**config.mk**
```make
export PLATFORM = asap7
export DESIGN_NAME = vga_param_controller_flat
export DESIGN_NICKNAME = d
export VERILOG_FILES = /design/src/rtl/vga_param_controller_if.sv /design/src/rtl/vga_param_controller.sv /design/src/flat_wrapper.sv
export SDC_FILE = /design/constraint.sdc
export NUM_CORES = 1
export LEC_CHECK = 0
export BUFFER_PORTS_ARGS = -buffer_cell BUFx2_ASAP7_75t_R
export CORE_MARGIN = 1
export CORE_UTILIZATION = 57
export CORNER = BC
export DETAILED_ROUTE_END_ITERATION = 7
export GPL_TIMING_DRIVEN = 1
export PLACE_DENSITY = 0.81
export SYNTH_ARGS = -nofsm -noshare
export SYNTH_HDL_FRONTEND = slang
export SYNTH_SLANG_ARGS = --single-unit
```
**constraint.sdc**
```tcl
# times in ps, capacitances in fF
create_clock -name clk_100Mhz -period 230 [get_ports clk_100Mhz]
set_input_delay 46 -clock clk_100Mhz [delete_from_list [all_inputs] [get_ports clk_100Mhz]]
set_output_delay 46 -clock clk_100Mhz [all_outputs]
set_load 1 [all_outputs]
```
**src/rtl/vga_param_controller_if.sv**
```systemverilog
`default_nettype none
// ============================================================================
// Module   : vga_param_controller_if
// Brief    : Switch input and VGA output bundle of vga_param_controller.
// Revision : 1.0 - initial release
// ============================================================================
interface vga_param_controller_if;
    logic [7:0] sw;
    logic       Hsync;
    logic       Vsync;
    logic [3:0] vgaRed;
    logic [3:0] vgaGreen;
    logic [3:0] vgaBlue;
    logic       video_on;
    logic       frame_start;

    modport master (
        input  sw,
        output Hsync, Vsync, vgaRed, vgaGreen, vgaBlue, video_on, frame_start
    );

    modport slave (
        output sw,
        input  Hsync, Vsync, vgaRed, vgaGreen, vgaBlue, video_on, frame_start
    );
endinterface
`default_nettype wire

```
**src/rtl/vga_param_controller.sv**
```systemverilog
`default_nettype none
// ============================================================================
// Module   : vga_param_controller
// Brief    : Parameterised VGA timing generator with solid colour output and
//            optional test patterns (bars / checkerboard / moving bar) enabled
//            by macro VGA_TESTPATTERN_EN.
// Revision : 1.0 - initial release
// ============================================================================
module vga_param_controller #(
    parameter int H_ACTIVE = 640,
    parameter int H_FP     = 16,
    parameter int H_SYNC   = 96,
    parameter int H_BP     = 48,
    parameter int V_ACTIVE = 480,
    parameter int V_FP     = 10,
    parameter int V_SYNC   = 2,
    parameter int V_BP     = 33,
    parameter int CLK_DIV  = 4,
    parameter int SYNC_POL = 0
) (
    input  wire logic              clk_100Mhz,
    input  wire logic              rst,
    vga_param_controller_if.master vga
);

    localparam int c_h_total = H_ACTIVE + H_FP + H_SYNC + H_BP;
    localparam int c_v_total = V_ACTIVE + V_FP + V_SYNC + V_BP;
    localparam int c_hw      = $clog2(c_h_total);
    localparam int c_vw      = $clog2(c_v_total);
    localparam int c_dw      = (CLK_DIV > 1) ? $clog2(CLK_DIV) : 1;

    localparam logic [c_dw-1:0] c_div_last = c_dw'(CLK_DIV - 1);
    localparam logic [c_hw-1:0] c_h_one    = c_hw'(1);
    localparam logic [c_vw-1:0] c_v_one    = c_vw'(1);
    localparam logic [c_dw-1:0] c_d_one    = c_dw'(1);

    localparam logic [31:0] c_h_last  = 32'(c_h_total - 1);
    localparam logic [31:0] c_v_last  = 32'(c_v_total - 1);
    localparam logic [31:0] c_h_act   = 32'(H_ACTIVE);
    localparam logic [31:0] c_v_act   = 32'(V_ACTIVE);
    localparam logic [31:0] c_hs_beg  = 32'(H_ACTIVE + H_FP);
    localparam logic [31:0] c_hs_end  = 32'(H_ACTIVE + H_FP + H_SYNC);
    localparam logic [31:0] c_vs_beg  = 32'(V_ACTIVE + V_FP);
    localparam logic [31:0] c_vs_end  = 32'(V_ACTIVE + V_FP + V_SYNC);
    localparam logic        c_sync_on = (SYNC_POL != 0);

    logic [c_dw-1:0] r_div;
    logic [c_hw-1:0] r_hcount;
    logic [c_vw-1:0] r_vcount;
    logic            r_hsync;
    logic            r_vsync;
    logic            r_video_on;
    logic            r_frame_start;
    logic [3:0]      r_red;
    logic [3:0]      r_green;
    logic [3:0]      r_blue;

    logic            w_tick;
    logic            w_h_wrap;
    logic            w_v_wrap;
    logic            w_active;
    logic            w_hs_on;
    logic            w_vs_on;
    logic [31:0]     w_h;
    logic [31:0]     w_v;
    logic [2:0]      w_sw_rgb;
    logic [2:0]      w_rgb;

    // Counters are widened to 32 bits so every timing comparison is width-clean.
    assign w_tick   = (r_div == c_div_last);
    assign w_h      = 32'(r_hcount);
    assign w_v      = 32'(r_vcount);
    assign w_h_wrap = (w_h == c_h_last);
    assign w_v_wrap = (w_v == c_v_last);
    assign w_active = (w_h < c_h_act) && (w_v < c_v_act);
    assign w_hs_on  = (w_h >= c_hs_beg) && (w_h < c_hs_end);
    assign w_vs_on  = (w_v >= c_vs_beg) && (w_v < c_vs_end);
    assign w_sw_rgb = {vga.sw[0], vga.sw[2], vga.sw[1]};

    always_ff @(posedge clk_100Mhz or posedge rst) begin
        if (rst) begin
            r_div         <= '0;
            r_hcount      <= '0;
            r_vcount      <= '0;
            r_hsync       <= ~c_sync_on;
            r_vsync       <= ~c_sync_on;
            r_video_on    <= 1'b0;
            r_frame_start <= 1'b0;
            r_red         <= 4'h0;
            r_green       <= 4'h0;
            r_blue        <= 4'h0;
        end else begin
            r_frame_start <= 1'b0;
            r_div         <= w_tick ? '0 : r_div + c_d_one;
            if (w_tick) begin
                r_video_on <= w_active;
                r_hsync    <= w_hs_on ? c_sync_on : ~c_sync_on;
                r_vsync    <= w_vs_on ? c_sync_on : ~c_sync_on;
                r_red      <= (w_active && w_rgb[2]) ? 4'hF : 4'h0;
                r_green    <= (w_active && w_rgb[1]) ? 4'hF : 4'h0;
                r_blue     <= (w_active && w_rgb[0]) ? 4'hF : 4'h0;
                if (w_h_wrap) begin
                    r_hcount <= '0;
                    if (w_v_wrap) begin
                        r_vcount      <= '0;
                        r_frame_start <= 1'b1;
                    end else begin
                        r_vcount <= r_vcount + c_v_one;
                    end
                end else begin
                    r_hcount <= r_hcount + c_h_one;
                end
            end
        end
    end

`ifdef VGA_TESTPATTERN_EN
    localparam int c_bar_w = (H_ACTIVE / 8 > 0) ? H_ACTIVE / 8 : 1;
    localparam int c_bw    = (c_bar_w > 1) ? $clog2(c_bar_w) : 1;

    localparam logic [c_bw-1:0] c_bar_last = c_bw'(c_bar_w - 1);
    localparam logic [c_bw-1:0] c_b_one    = c_bw'(1);

    logic [1:0]      r_mode;
    logic [7:0]      r_frame_cnt;
    logic [c_bw-1:0] r_bar_cnt;
    logic [2:0]      r_bar_idx;

    // Mode and frame count change only on the frame wrap, so a whole frame
    // is always drawn with one consistent pattern.
    always_ff @(posedge clk_100Mhz or posedge rst) begin
        if (rst) begin
            r_mode      <= 2'b00;
            r_frame_cnt <= 8'd0;
            r_bar_cnt   <= '0;
            r_bar_idx   <= 3'd0;
        end else if (w_tick) begin
            if (w_h_wrap) begin
                r_bar_cnt <= '0;
                r_bar_idx <= 3'd0;
                if (w_v_wrap) begin
                    r_mode      <= vga.sw[7:6];
                    r_frame_cnt <= r_frame_cnt + 8'd1;
                end
            end else if (r_bar_cnt == c_bar_last) begin
                r_bar_cnt <= '0;
                if (r_bar_idx != 3'd7) begin
                    r_bar_idx <= r_bar_idx + 3'd1;
                end
            end else begin
                r_bar_cnt <= r_bar_cnt + c_b_one;
            end
        end
    end

    always_comb begin
        w_rgb = w_sw_rgb;
        case (r_mode)
            2'b01:   w_rgb = 3'd7 - r_bar_idx;
            2'b10:   w_rgb = (w_h[5] ^ w_v[5]) ? 3'b111 : w_sw_rgb;
            2'b11:   w_rgb = (w_h[9:4] == r_frame_cnt[5:0]) ? 3'b111 : 3'b000;
            default: w_rgb = w_sw_rgb;
        endcase
    end
`else
    assign w_rgb = w_sw_rgb;
`endif

    assign vga.Hsync       = r_hsync;
    assign vga.Vsync       = r_vsync;
    assign vga.vgaRed      = r_red;
    assign vga.vgaGreen    = r_green;
    assign vga.vgaBlue     = r_blue;
    assign vga.video_on    = r_video_on;
    assign vga.frame_start = r_frame_start;

endmodule
`default_nettype wire

```
**src/flat_wrapper.sv**
```systemverilog
// flat-port wrapper written by rule: the top's interface ports become plain ports
module vga_param_controller_flat 
#(
    parameter int H_ACTIVE = 640,
    parameter int H_FP     = 16,
    parameter int H_SYNC   = 96,
    parameter int H_BP     = 48,
    parameter int V_ACTIVE = 480,
    parameter int V_FP     = 10,
    parameter int V_SYNC   = 2,
    parameter int V_BP     = 33,
    parameter int CLK_DIV  = 4,
    parameter int SYNC_POL = 0
)
  (clk_100Mhz, rst, vga_sw, vga_Hsync, vga_Vsync, vga_vgaRed, vga_vgaGreen, vga_vgaBlue, vga_video_on, vga_frame_start);
  vga_param_controller_if vga_i ();
  input  wire logic clk_100Mhz;
  input  wire logic rst;
  input wire logic [$bits(vga_i.sw)-1:0] vga_sw;
  output wire logic [$bits(vga_i.Hsync)-1:0] vga_Hsync;
  output wire logic [$bits(vga_i.Vsync)-1:0] vga_Vsync;
  output wire logic [$bits(vga_i.vgaRed)-1:0] vga_vgaRed;
  output wire logic [$bits(vga_i.vgaGreen)-1:0] vga_vgaGreen;
  output wire logic [$bits(vga_i.vgaBlue)-1:0] vga_vgaBlue;
  output wire logic [$bits(vga_i.video_on)-1:0] vga_video_on;
  output wire logic [$bits(vga_i.frame_start)-1:0] vga_frame_start;
  assign vga_i.sw = vga_sw;
  assign vga_Hsync = vga_i.Hsync;
  assign vga_Vsync = vga_i.Vsync;
  assign vga_vgaRed = vga_i.vgaRed;
  assign vga_vgaGreen = vga_i.vgaGreen;
  assign vga_vgaBlue = vga_i.vgaBlue;
  assign vga_video_on = vga_i.video_on;
  assign vga_frame_start = vga_i.frame_start;
  vga_param_controller #(.H_ACTIVE(H_ACTIVE), .H_FP(H_FP), .H_SYNC(H_SYNC), .H_BP(H_BP), .V_ACTIVE(V_ACTIVE), .V_FP(V_FP), .V_SYNC(V_SYNC), .V_BP(V_BP), .CLK_DIV(CLK_DIV), .SYNC_POL(SYNC_POL)) u_core (.clk_100Mhz(clk_100Mhz), .rst(rst), .vga(vga_i));
endmodule
```
==> qor.csv, run 1 <==
metric,value,unit
Die Span Y,8.29,µm
clk buf depth,2,
Synth Cell Area,22.6,µm²
"Max FO, Critical Path",13,
status,completed,
startpoint types,flip-flop,
power per cell area,11300,nW/µm²
Antenna diodes,0,
ys flop type,DFFASRHQNx1,
placed cell areas,25.7,µm²
Routed WL,370,µm
XOR/XNOR Fraction of Synth Area,0.0923,
post-CTS sizing,0,
remaining antenna violation count,0,
final period utilization,0.883,
finished layout cell area,26.7,µm²
vias per cell,6.16,
Bufs and invs on worst path,0,
Psw,78.6,µW
setup bufs post-CTS,0,
setup tns final,0,ps
Mean Syn Cell Area,0.156,µm²
drt drc,0,
post-synth top area share,0.487,
routed vias,1461,
Wirelength per Cell,1.56,µm
worst endpoint required time,253,ps
critical path's slowest cell,DFFASRHQNx1,
IO Port Bufs,20,
Cell variety after synth,30,
Post-synth ARST share,1.00,
simple-gate share of the synthesized area,0.225,
TritonCTS clock tree,done,
worst-path cell chain,OR4x1 -> OR2x6 -> OR5x1 -> XOR2x2,
Overall Global Routing Usage,0.0704,
Mapped Cells,145,
main combinational cell family by area after synthesis,simple AND/OR/NAND/NOR gates,
Pre-antenna DRT Iters,2,
largest cells by area after synthesis,"DFFASRHQNx1 (49%), XNOR2x2 (5.0%), XOR2x2 (4.3%)",
sequential fraction of the synthesis area,0.487,
hpwl dp,277,µm
largest net degree at the start of global routing,17,
Initial Utilization,0.581,
initial DRC count,14,
Seq pwr share,0.400,
fin nets,200,
CTS sink cnt,29,
total gr overflow,0,
Post-Route Utilization,0.686,
vias in the first global route,1291,
skew final,3.64,ps
fraction of layout cells with a size suffix above 1,0.319,
P_leak,0.0127,µW
die area,68.8,µm²
Crit path largest cell delay,56,ps
DR WL M4,39,µm
WP data arrival,226,ps
die width,8.29,µm
fraction of the mapped netlist area in compound gates,0.106,
clk slew on worst S/H paths,22,ps
global-route wire length before repair,607,µm
Crit. End Element,flip-flop,
H-Tree Depth,2,
Fillers,203,
DR WL M3,182,µm
Highest Signal Layer,M5,
Yosys Warn Count,1,
clock latency on the worst-skew pair,37,ps
I/O pins,26,
kind of critical path,flip-flop to flip-flop,
GPL Wtd Cong,0.506,
max-cap violations,0,
Adder-Cell Fraction of Synth Area,0,
DRT M2 WL,140,µm
CTS root buf,BUFx2,
# setup viols final,0,
"delay-heaviest family, CP",simple AND/OR/NAND/NOR gates,
DP Worst Slack,34.9,ps
min Tclk post-route,203,ps
achievable frequency,4920,MHz
final hold vios,0,
maximum VDD drop,2910,µV
setup slack after layout,26.9,ps
Area growth syn-to-layout,18.2,%
Core Area,38.9,µm²
RSZ-0062 raised after global routing,no,
# rows,23,
hold_buf cts,0,
Switching Share,0.260,
Gate power share,0.059,
CTS Buf Count,5,
#FFs+latches synth,29,
Slew Limit Headroom,0.689,
Yosys top cell by area,DFFASRHQNx1,
Pint,223,µW
Hold Path Class,input pin to flip-flop,
Slew @ Worst Pin,99.6,ps
Final Slew Violations,0,
clock network fraction of total power,0.541,
[power by group through the flow]
stage                     Sequential, µW  Clock, µW  Combinational, µW
after floorplan                      125          0               13.3
after global placement               125          0               17.5
after detailed placement             125          0               17.6
after CTS                            121        165               17.7
after global routing                 121        170               18.9
final                                121        163               17.7
[metrics by stage]
step           hold WS (ps)  total power, µW  std cells
6_report               18.3              302        237
5_1_grt                16.3              310        237
4_1_cts                17.6              304        237
3_5_place_dp           38.9              142        229
3_3_place_gp           38.5              142        229
2_1_floorplan          37.2              138        173
[synth_stat cells, types with 5 or more instances]
master / count
XOR2x2: 6
NOR2x1: 5
DFFASRHQNx1: 29
OR2x2: 5
XNOR2x2: 7
INVx1: 18
BUFx2: 9
OR5x1: 5
OR3x1: 8
OR4x1: 6
AND3x1: 6
[layer usage]
metal	up-vias	GRT usage
M1	549	-
M2	800	0.152
M3	100	0.141
M4	12	0.0280
M5	0	0.0250
M6	0	0
M7	-	0
[state kept, by name (all words and copies together) (netlist names)]
name / count
u_core.vga.vgaBlue: 1
u_core.vga.vgaGreen: 1
u_core.r_div: 2
u_core.vga.Hsync: 1
u_core.vga.frame_start: 1
u_core.vga.vgaRed: 1
u_core.vga.video_on: 1
u_core.r_vcount: 10
u_core.r_hcount: 10
u_core.vga.Vsync: 1
[kinds of logic (layout without fill, tap and decap cells)]
logic type             count (synthesis)  count (layout)
AO/OA/AOI/OAI                         19              19
XOR/XNOR                              13              13
buffers and inverters                 32              50
flip-flops                            29              29
other                                  1              29
AND/OR/NAND/NOR                       51              51
[placed cells by master (no fill, tap or decap), drive strengths merged, types with 4 or more instances in the layout]
master / count
OR5: 5
OR3: 8
OA21: 4
DFFASRHQN: 29
NOR2: 5
TIEHI: 29
OR4: 6
XOR2: 6
BUF: 32
AND3: 6
AND4: 4
AO21: 4
INV: 18
XNOR2: 7
OR2: 6
[final timing paths]
kind                                               from                          endpoint  slack [ps]  depth (start not counted)
min in group asynchronous                           rst         u_core.r_div[1]$_DFF_PP0_          27                          2
hold / removal                                vga_sw[0]  u_core.vga.vgaRed[2]$_DFFE_PP0P_          18                          2
setup reg to reg              u_core.r_div[0]$_DFF_PP0_    u_core.r_vcount[8]$_DFFE_PP0P_          27                          4
max in group asynchronous                           rst    u_core.r_vcount[7]$_DFFE_PP0P_         141                          3
setup / recovery              u_core.r_div[0]$_DFF_PP0_    u_core.r_vcount[8]$_DFFE_PP0P_          27                          4
hold reg to reg            u_core.vga.Hsync$_DFFE_PP1P_      u_core.vga.Hsync$_DFFE_PP1P_          39                          1
[final cells by class]
| cell class | count | area (µm²) | share of cell area |
|---|---|---|---|
| Inverter | 18 | 0.787 | 0.0295 |
| Tap cell | 46 | 1.34 | 0.0502 |
| Multi-Input combinational cell | 83 | 9.55 | 0.358 |
| Tie cell | 29 | 1.27 | 0.0475 |
| Timing Repair Buffer | 24 | 1.81 | 0.0677 |
| Clock buffer | 8 | 0.948 | 0.0355 |
| Sequential cell | 29 | 11.0 | 0.412 |
Note: power is estimated with default switching activity, not from simulation.
==> run 2: changes to the inputs <==
--- a/config.mk
+++ b/config.mk
@@ -5,13 +5,14 @@
 export SDC_FILE = /design/constraint.sdc
 export NUM_CORES = 1
 export LEC_CHECK = 0
+export ABC_AREA = 1
 export BUFFER_PORTS_ARGS = -buffer_cell BUFx2_ASAP7_75t_R
 export CORE_MARGIN = 1
-export CORE_UTILIZATION = 57
+export CORE_UTILIZATION = 58
 export CORNER = BC
 export DETAILED_ROUTE_END_ITERATION = 7
 export GPL_TIMING_DRIVEN = 1
-export PLACE_DENSITY = 0.81
+export PLACE_DENSITY = 0.82
 export SYNTH_ARGS = -nofsm -noshare
 export SYNTH_HDL_FRONTEND = slang
 export SYNTH_SLANG_ARGS = --single-unit
==> run 2 against run 1 <==
Synthesized area increased by 12%. Largest power group unchanged. Global-route usage down 0.22 points. First-iteration DRC count fell by 64%. Maximum frequency rose by 2.6%. Sequential share of layout area fell by 4.1 points. Final cell count grew 15%. Via count increased by 5.3%.
==> qor.csv, run 2 <==
metric,value,unit
status,completed,
vias per cell,5.64,
achievable frequency,5050,MHz
Yosys top cell by area,DFFASRHQNx1,
Regs by FF count,"u_core.r_hcount x10, u_core.r_vcount x10, u_core.r_div x2",
sequential fraction of the synthesis area,0.436,
WP depth,6,
Crit. End Element,flip-flop,
Slew @ Worst Pin,112,ps
Mapped Cells,177,
Crit path largest cell delay,54,ps
critical path's slowest cell,DFFASRHQNx1,
# setup viols final,0,
Mean Syn Cell Area,0.142,µm²
final period utilization,0.861,
Core Area,42.3,µm²
largest cells by area after synthesis,"DFFASRHQNx1 (44%), NOR2x1 (6.9%), NAND2x1 (6.6%)",
I/O pins,26,
hpwl dp,291,µm
Adder-Cell Fraction of Synth Area,0,
worst reg2reg path depth,6,
Reg2Reg Setup Slack,32,ps
P_leak,0.0143,µW
XOR/XNOR Fraction of Synth Area,0.0509,
fraction of the mapped netlist area in compound gates,0.112,
die width,8.59,µm
Slew Limit Headroom,0.649,
IO Port Bufs,20,
post-CTS sizing,0,
Post-synth ARST share,1.00,
total gr overflow,0,
setup slack after layout,32.0,ps
Antenna diodes,0,
startpoint types,flip-flop,
# rows,24,
clk buf depth,2,
simple-gate share of the synthesized area,0.315,
hold_buf cts,0,
routed vias,1539,
Routed WL,372,µm
worst endpoint required time,253,ps
Wirelength per Cell,1.36,µm
"leading cell types in the layout, fill and taps excluded","INVx1 (29), DFFASRHQNx1 (29), TIEHIx1 (29), BUFx2 (25), NOR2x1 (20)",
DP Worst Slack,37.6,ps
Yosys Warn Count,1,
die area,73.8,µm²
RSZ-0062 raised after global routing,no,
setup tns final,0,ps
vias in the first global route,1393,
DRT M2 WL,153,µm
finished layout cell area,29.7,µm²
final hold vios,0,
Overall Global Routing Usage,0.0682,
DR WL M3,176,µm
initial DRC count,5,
largest net degree at the start of global routing,18,
TritonCTS clock tree,done,
Worst Setup EP,u_core.r_vcount[4]$_DFFE_PP0P_,
main combinational cell family by area after synthesis,simple AND/OR/NAND/NOR gates,
global-route wire length before repair,639,µm
remaining antenna violation count,0,
Die Span Y,8.59,µm
Critical R2R Capture,u_core.r_vcount[4]$_DFFE_PP0P_,
CTS Buf Count,5,
fraction of layout cells with a size suffix above 1,0.280,
Bufs and invs on worst path,1,
Initial Utilization,0.595,
placed cell areas,28.7,µm²
"Max FO, Critical Path",10,
maximum VDD drop,2820,µV
min Tclk post-route,198,ps
setup bufs post-CTS,0,
Pre-antenna DRT Iters,3,
max-cap violations,0,
"delay-heaviest family, CP",simple AND/OR/NAND/NOR gates,
Area growth syn-to-layout,17.7,%
post-synth top area share,0.436,
WP data arrival,221,ps
Final Slew Violations,0,
Hold Path Class,input pin to flip-flop,
Synth Cell Area,25.2,µm²
most frequent CP cell,NOR2x2,
clk slew on worst S/H paths,20,ps
H-Tree Depth,2,
GPL Wtd Cong,0.517,
commonest cells in the netlist,"DFFASRHQNx1 (29), INVx1 (29), NOR2x1 (20)",
kind of critical path,flip-flop to flip-flop,
ys flop type,DFFASRHQNx1,
drt drc,0,
clock latency on the worst-skew pair,37,ps
Highest Signal Layer,M5,
skew final,2.82,ps
CTS sink cnt,29,
power per cell area,10200,nW/µm²
hold slack,18.3,ps
worst-path cell chain,NOR2x2 -> INVx8 -> NOR2x2 -> NAND2x2 -> NOR2x2 -> XOR2x2,
reg2reg start,u_core.r_div[0]$_DFF_PP0_,
CTS root buf,BUFx2,
#FFs+latches synth,29,
fin nets,234,
DR WL M4,34,µm
Cell variety after synth,24,
crit path from,u_core.r_div[0]$_DFF_PP0_,
-- run 2: final cells by class --
class / count / area [µm²]
Fill cell: 224 / 12.7
Multi-Input combinational cell: 107 / 12.0
Sequential cell: 29 / 11.0
Timing Repair Buffer: 21 / 1.55
Inverter: 31 / 1.47
Tap cell: 48 / 1.40
Tie cell: 29 / 1.27
Clock buffer: 8 / 0.948
-- run 2: worst min-delay path by stage --
stage,startpoint,to,slack (ps),depth (start not counted)
2_1_floorplan,u_core.vga.video_on$_DFFE_PP0P_,u_core.vga.video_on$_DFFE_PP0P_,37,1
3_3_place_gp,u_core.vga.video_on$_DFFE_PP0P_,u_core.vga.video_on$_DFFE_PP0P_,38,1
3_5_place_dp,u_core.vga.video_on$_DFFE_PP0P_,u_core.vga.video_on$_DFFE_PP0P_,38,1
4_1_cts,vga_sw[0],u_core.vga.vgaRed[2]$_DFFE_PP0P_,18,3
5_1_grt,vga_sw[0],u_core.vga.vgaRed[2]$_DFFE_PP0P_,16,3
6_report,vga_sw[0],u_core.vga.vgaRed[2]$_DFFE_PP0P_,18,3
-- run 2: worst reg2reg max path: stages, from the launching register on --
cell,delay [ps]
DFFASRHQNx1,54
NOR2x2,33
INVx8,18
NOR2x2,15
NAND2x2,24
NOR2x2,16
XOR2x2,25
-- run 2: routing by layer --
layer  vias up  global-route usage
M7           -                   0
M5           0              0.0253
M3          70               0.127
M6           0                   0
M4          11              0.0236
M2         859               0.159
M1         599                   -
-- run 2: cells by family after synthesis --
logic type | Yosys count
compound gates | 25
xor+xnor | 8
buf+inv | 40
flops | 29
other cells | 1
simple gates | 74
-- run 2: power by group --
group	switching [µW]	total, µW	leakage [µW]	internal (µW)
clock network	65.8	163	0.000750	97.1
registers	0.317	121	0.00314	121
logic	13.5	19.6	0.0104	6.10
total	79.6	303	0.0143	224
-- run 2: through the flow --
step,utilization,total power [µW],instances
finish,0.701,303,273
global route,0.701,313,273
floorplan,-,140,205
global placement,0.678,144,265
detailed placement,0.678,144,265
CTS,0.701,305,273
==> run 3: changes to the inputs <==
--- a/config.mk
+++ b/config.mk
@@ -8,11 +8,12 @@
 export ABC_AREA = 1
 export BUFFER_PORTS_ARGS = -buffer_cell BUFx2_ASAP7_75t_R
 export CORE_MARGIN = 1
-export CORE_UTILIZATION = 58
+export CORE_UTILIZATION = 55
 export CORNER = BC
 export DETAILED_ROUTE_END_ITERATION = 7
 export GPL_TIMING_DRIVEN = 1
-export PLACE_DENSITY = 0.82
+export MAX_ROUTING_LAYER = M5
+export PLACE_DENSITY = 0.78
 export SYNTH_ARGS = -nofsm -noshare
 export SYNTH_HDL_FRONTEND = slang
 export SYNTH_SLANG_ARGS = --single-unit
==> run 3 against run 2 <==
Critical endpoint unchanged. Worst hold slack improved by 0.26 ps. Die area rose by 4.2%. Highest routed layer unchanged. Combinational power barely moved. Clock skew is 0.34 ps lower. Sequential share of layout area is the same. Final area did not move. Flip-flop and latch count did not move.
==> qor.csv, run 3 (synthesized netlist as in run 2, its figures left out) <==
metric,value,unit
setup bufs post-CTS,0,
setup slack after layout,30.3,ps
startpoint types,flip-flop,
Overall Global Routing Usage,0.0891,
Wirelength per Cell,1.43,µm
setup tns final,0,ps
largest net degree at the start of global routing,16,
routed vias,1519,
Core Area,43.4,µm²
power per cell area,10200,nW/µm²
die area,76.9,µm²
P_leak,0.0143,µW
overall power,303,µW
TritonCTS clock tree,done,
drt drc,0,
Initial Utilization,0.581,
hold slack,18.6,ps
fraction of layout cells with a size suffix above 1,0.280,
placed cell areas,28.7,µm²
worst reg2reg path depth,6,
initial DRC count,11,
die width,8.77,µm
final period utilization,0.868,
min Tclk post-route,200,ps
Crit. End Element,flip-flop,
clk slew on worst S/H paths,20,ps
post-CTS sizing,0,
Fillers,216,
"leading cell types in the layout, fill and taps excluded","INVx1 (29), DFFASRHQNx1 (29), TIEHIx1 (29), BUFx2 (25), NOR2x1 (20)",
CTS sink cnt,29,
remaining antenna violation count,0,
finished layout cell area,29.7,µm²
Antenna diodes,0,
CTS Buf Count,5,
Routed WL,390,µm
I/O pins,26,
hpwl dp,308,µm
Slew Limit Headroom,0.693,
Die Span Y,8.77,µm
Regs by FF count,"u_core.r_hcount x10, u_core.r_vcount x10, u_core.r_div x2",
max-cap violations,0,
Pre-antenna DRT Iters,3,
GPL Wtd Cong,0.521,
"Max FO, Critical Path",10,
total gr overflow,0,
RSZ-0062 raised after global routing,no,
hold_buf cts,0,
DP Worst Slack,36.3,ps
global-route wire length before repair,674,µm
Final Slew Violations,0,
status,completed,
Area growth syn-to-layout,17.7,%
IO Port Bufs,20,
H-Tree Depth,2,
skew final,2.48,ps
fin nets,234,
final hold vios,0,
Slew @ Worst Pin,98.2,ps
vias in the first global route,1472,
worst endpoint required time,254,ps
WHS Path Cells,3,
maximum VDD drop,3000,µV
# rows,24,
vias per cell,5.56,
Hold Path Class,input pin to flip-flop,
CTS root buf,BUFx2,
clk buf depth,2,
# setup viols final,0,
clock latency on the worst-skew pair,36,ps
achievable frequency,5010,MHz
kind of critical path,flip-flop to flip-flop,
WP data arrival,223,ps
[run 3: cell counts in the layout (fill, tap and decap cells not counted)]
No cell type changed its count.
[run 3: critical path, cell delays in order, from the launching register on]
cell and delay [ps]:
DFFASRHQNx1 54, NOR2x2 33, INVx8 15, NOR2x2 15, NAND2x2 24, NOR2x2 13
XOR2x2 25
[run 3: cell type report]
cell class | count | area (µm²) | share of cell area
multi-input combinational | 107 | 12.0 | 0.406
sequential | 29 | 11.0 | 0.371
timing repair buffer | 21 | 1.55 | 0.0521
inverter | 31 | 1.47 | 0.0496
tap | 48 | 1.40 | 0.0472
tie | 29 | 1.27 | 0.0428
clock buffer | 8 | 0.948 | 0.0319
[run 3: final timing paths]
check / startpoint / to / slack [ps]
min in group asynchronous: rst / u_core.vga.vgaRed[2]$_DFFE_PP0P_ / 29
worst max register to register: u_core.r_div[0]$_DFF_PP0_ / u_core.r_vcount[4]$_DFFE_PP0P_ / 30
worst min register to register: u_core.vga.Hsync$_DFFE_PP1P_ / u_core.vga.Hsync$_DFFE_PP1P_ / 39
worst min-delay path: vga_sw[1] / u_core.vga.vgaBlue[2]$_DFFE_PP0P_ / 19
worst max-delay path: u_core.r_div[0]$_DFF_PP0_ / u_core.r_vcount[4]$_DFFE_PP0P_ / 30
max in group asynchronous: rst / u_core.r_hcount[4]$_DFFE_PP0P_ / 142
[run 3: routing by layer]
layer | wire [µm] | track usage | part of all wire | vias up
M1 | - | - | - | 600
M2 | 155 | 0.153 | 0.40 | 836
M3 | 196 | 0.135 | 0.50 | 73
M4 | 31 | 0.0263 | 0.079 | 10
M5 | 7 | 0.0191 | 0.018 | 0
M6 | 0 | - | 0 | 0
M7 | 0 | - | 0 | -
[run 3: metrics by stage]
stage          cells  utilization
2_1_floorplan    205            -
4_1_cts          273        0.684
3_5_place_dp     265        0.662
5_1_grt          273        0.684
3_3_place_gp     265        0.662
6_report         273        0.684
[run 3: power by group]
| group | total [µW] | internal (µW) | leakage [µW] | switching (µW) |
|---|---|---|---|---|
| sequential | 121 | 120 | 0.00314 | 0.283 |
| clock | 162 | 97.1 | 0.000750 | 65.3 |
| combinational | 19.5 | 6.09 | 0.0104 | 13.4 |
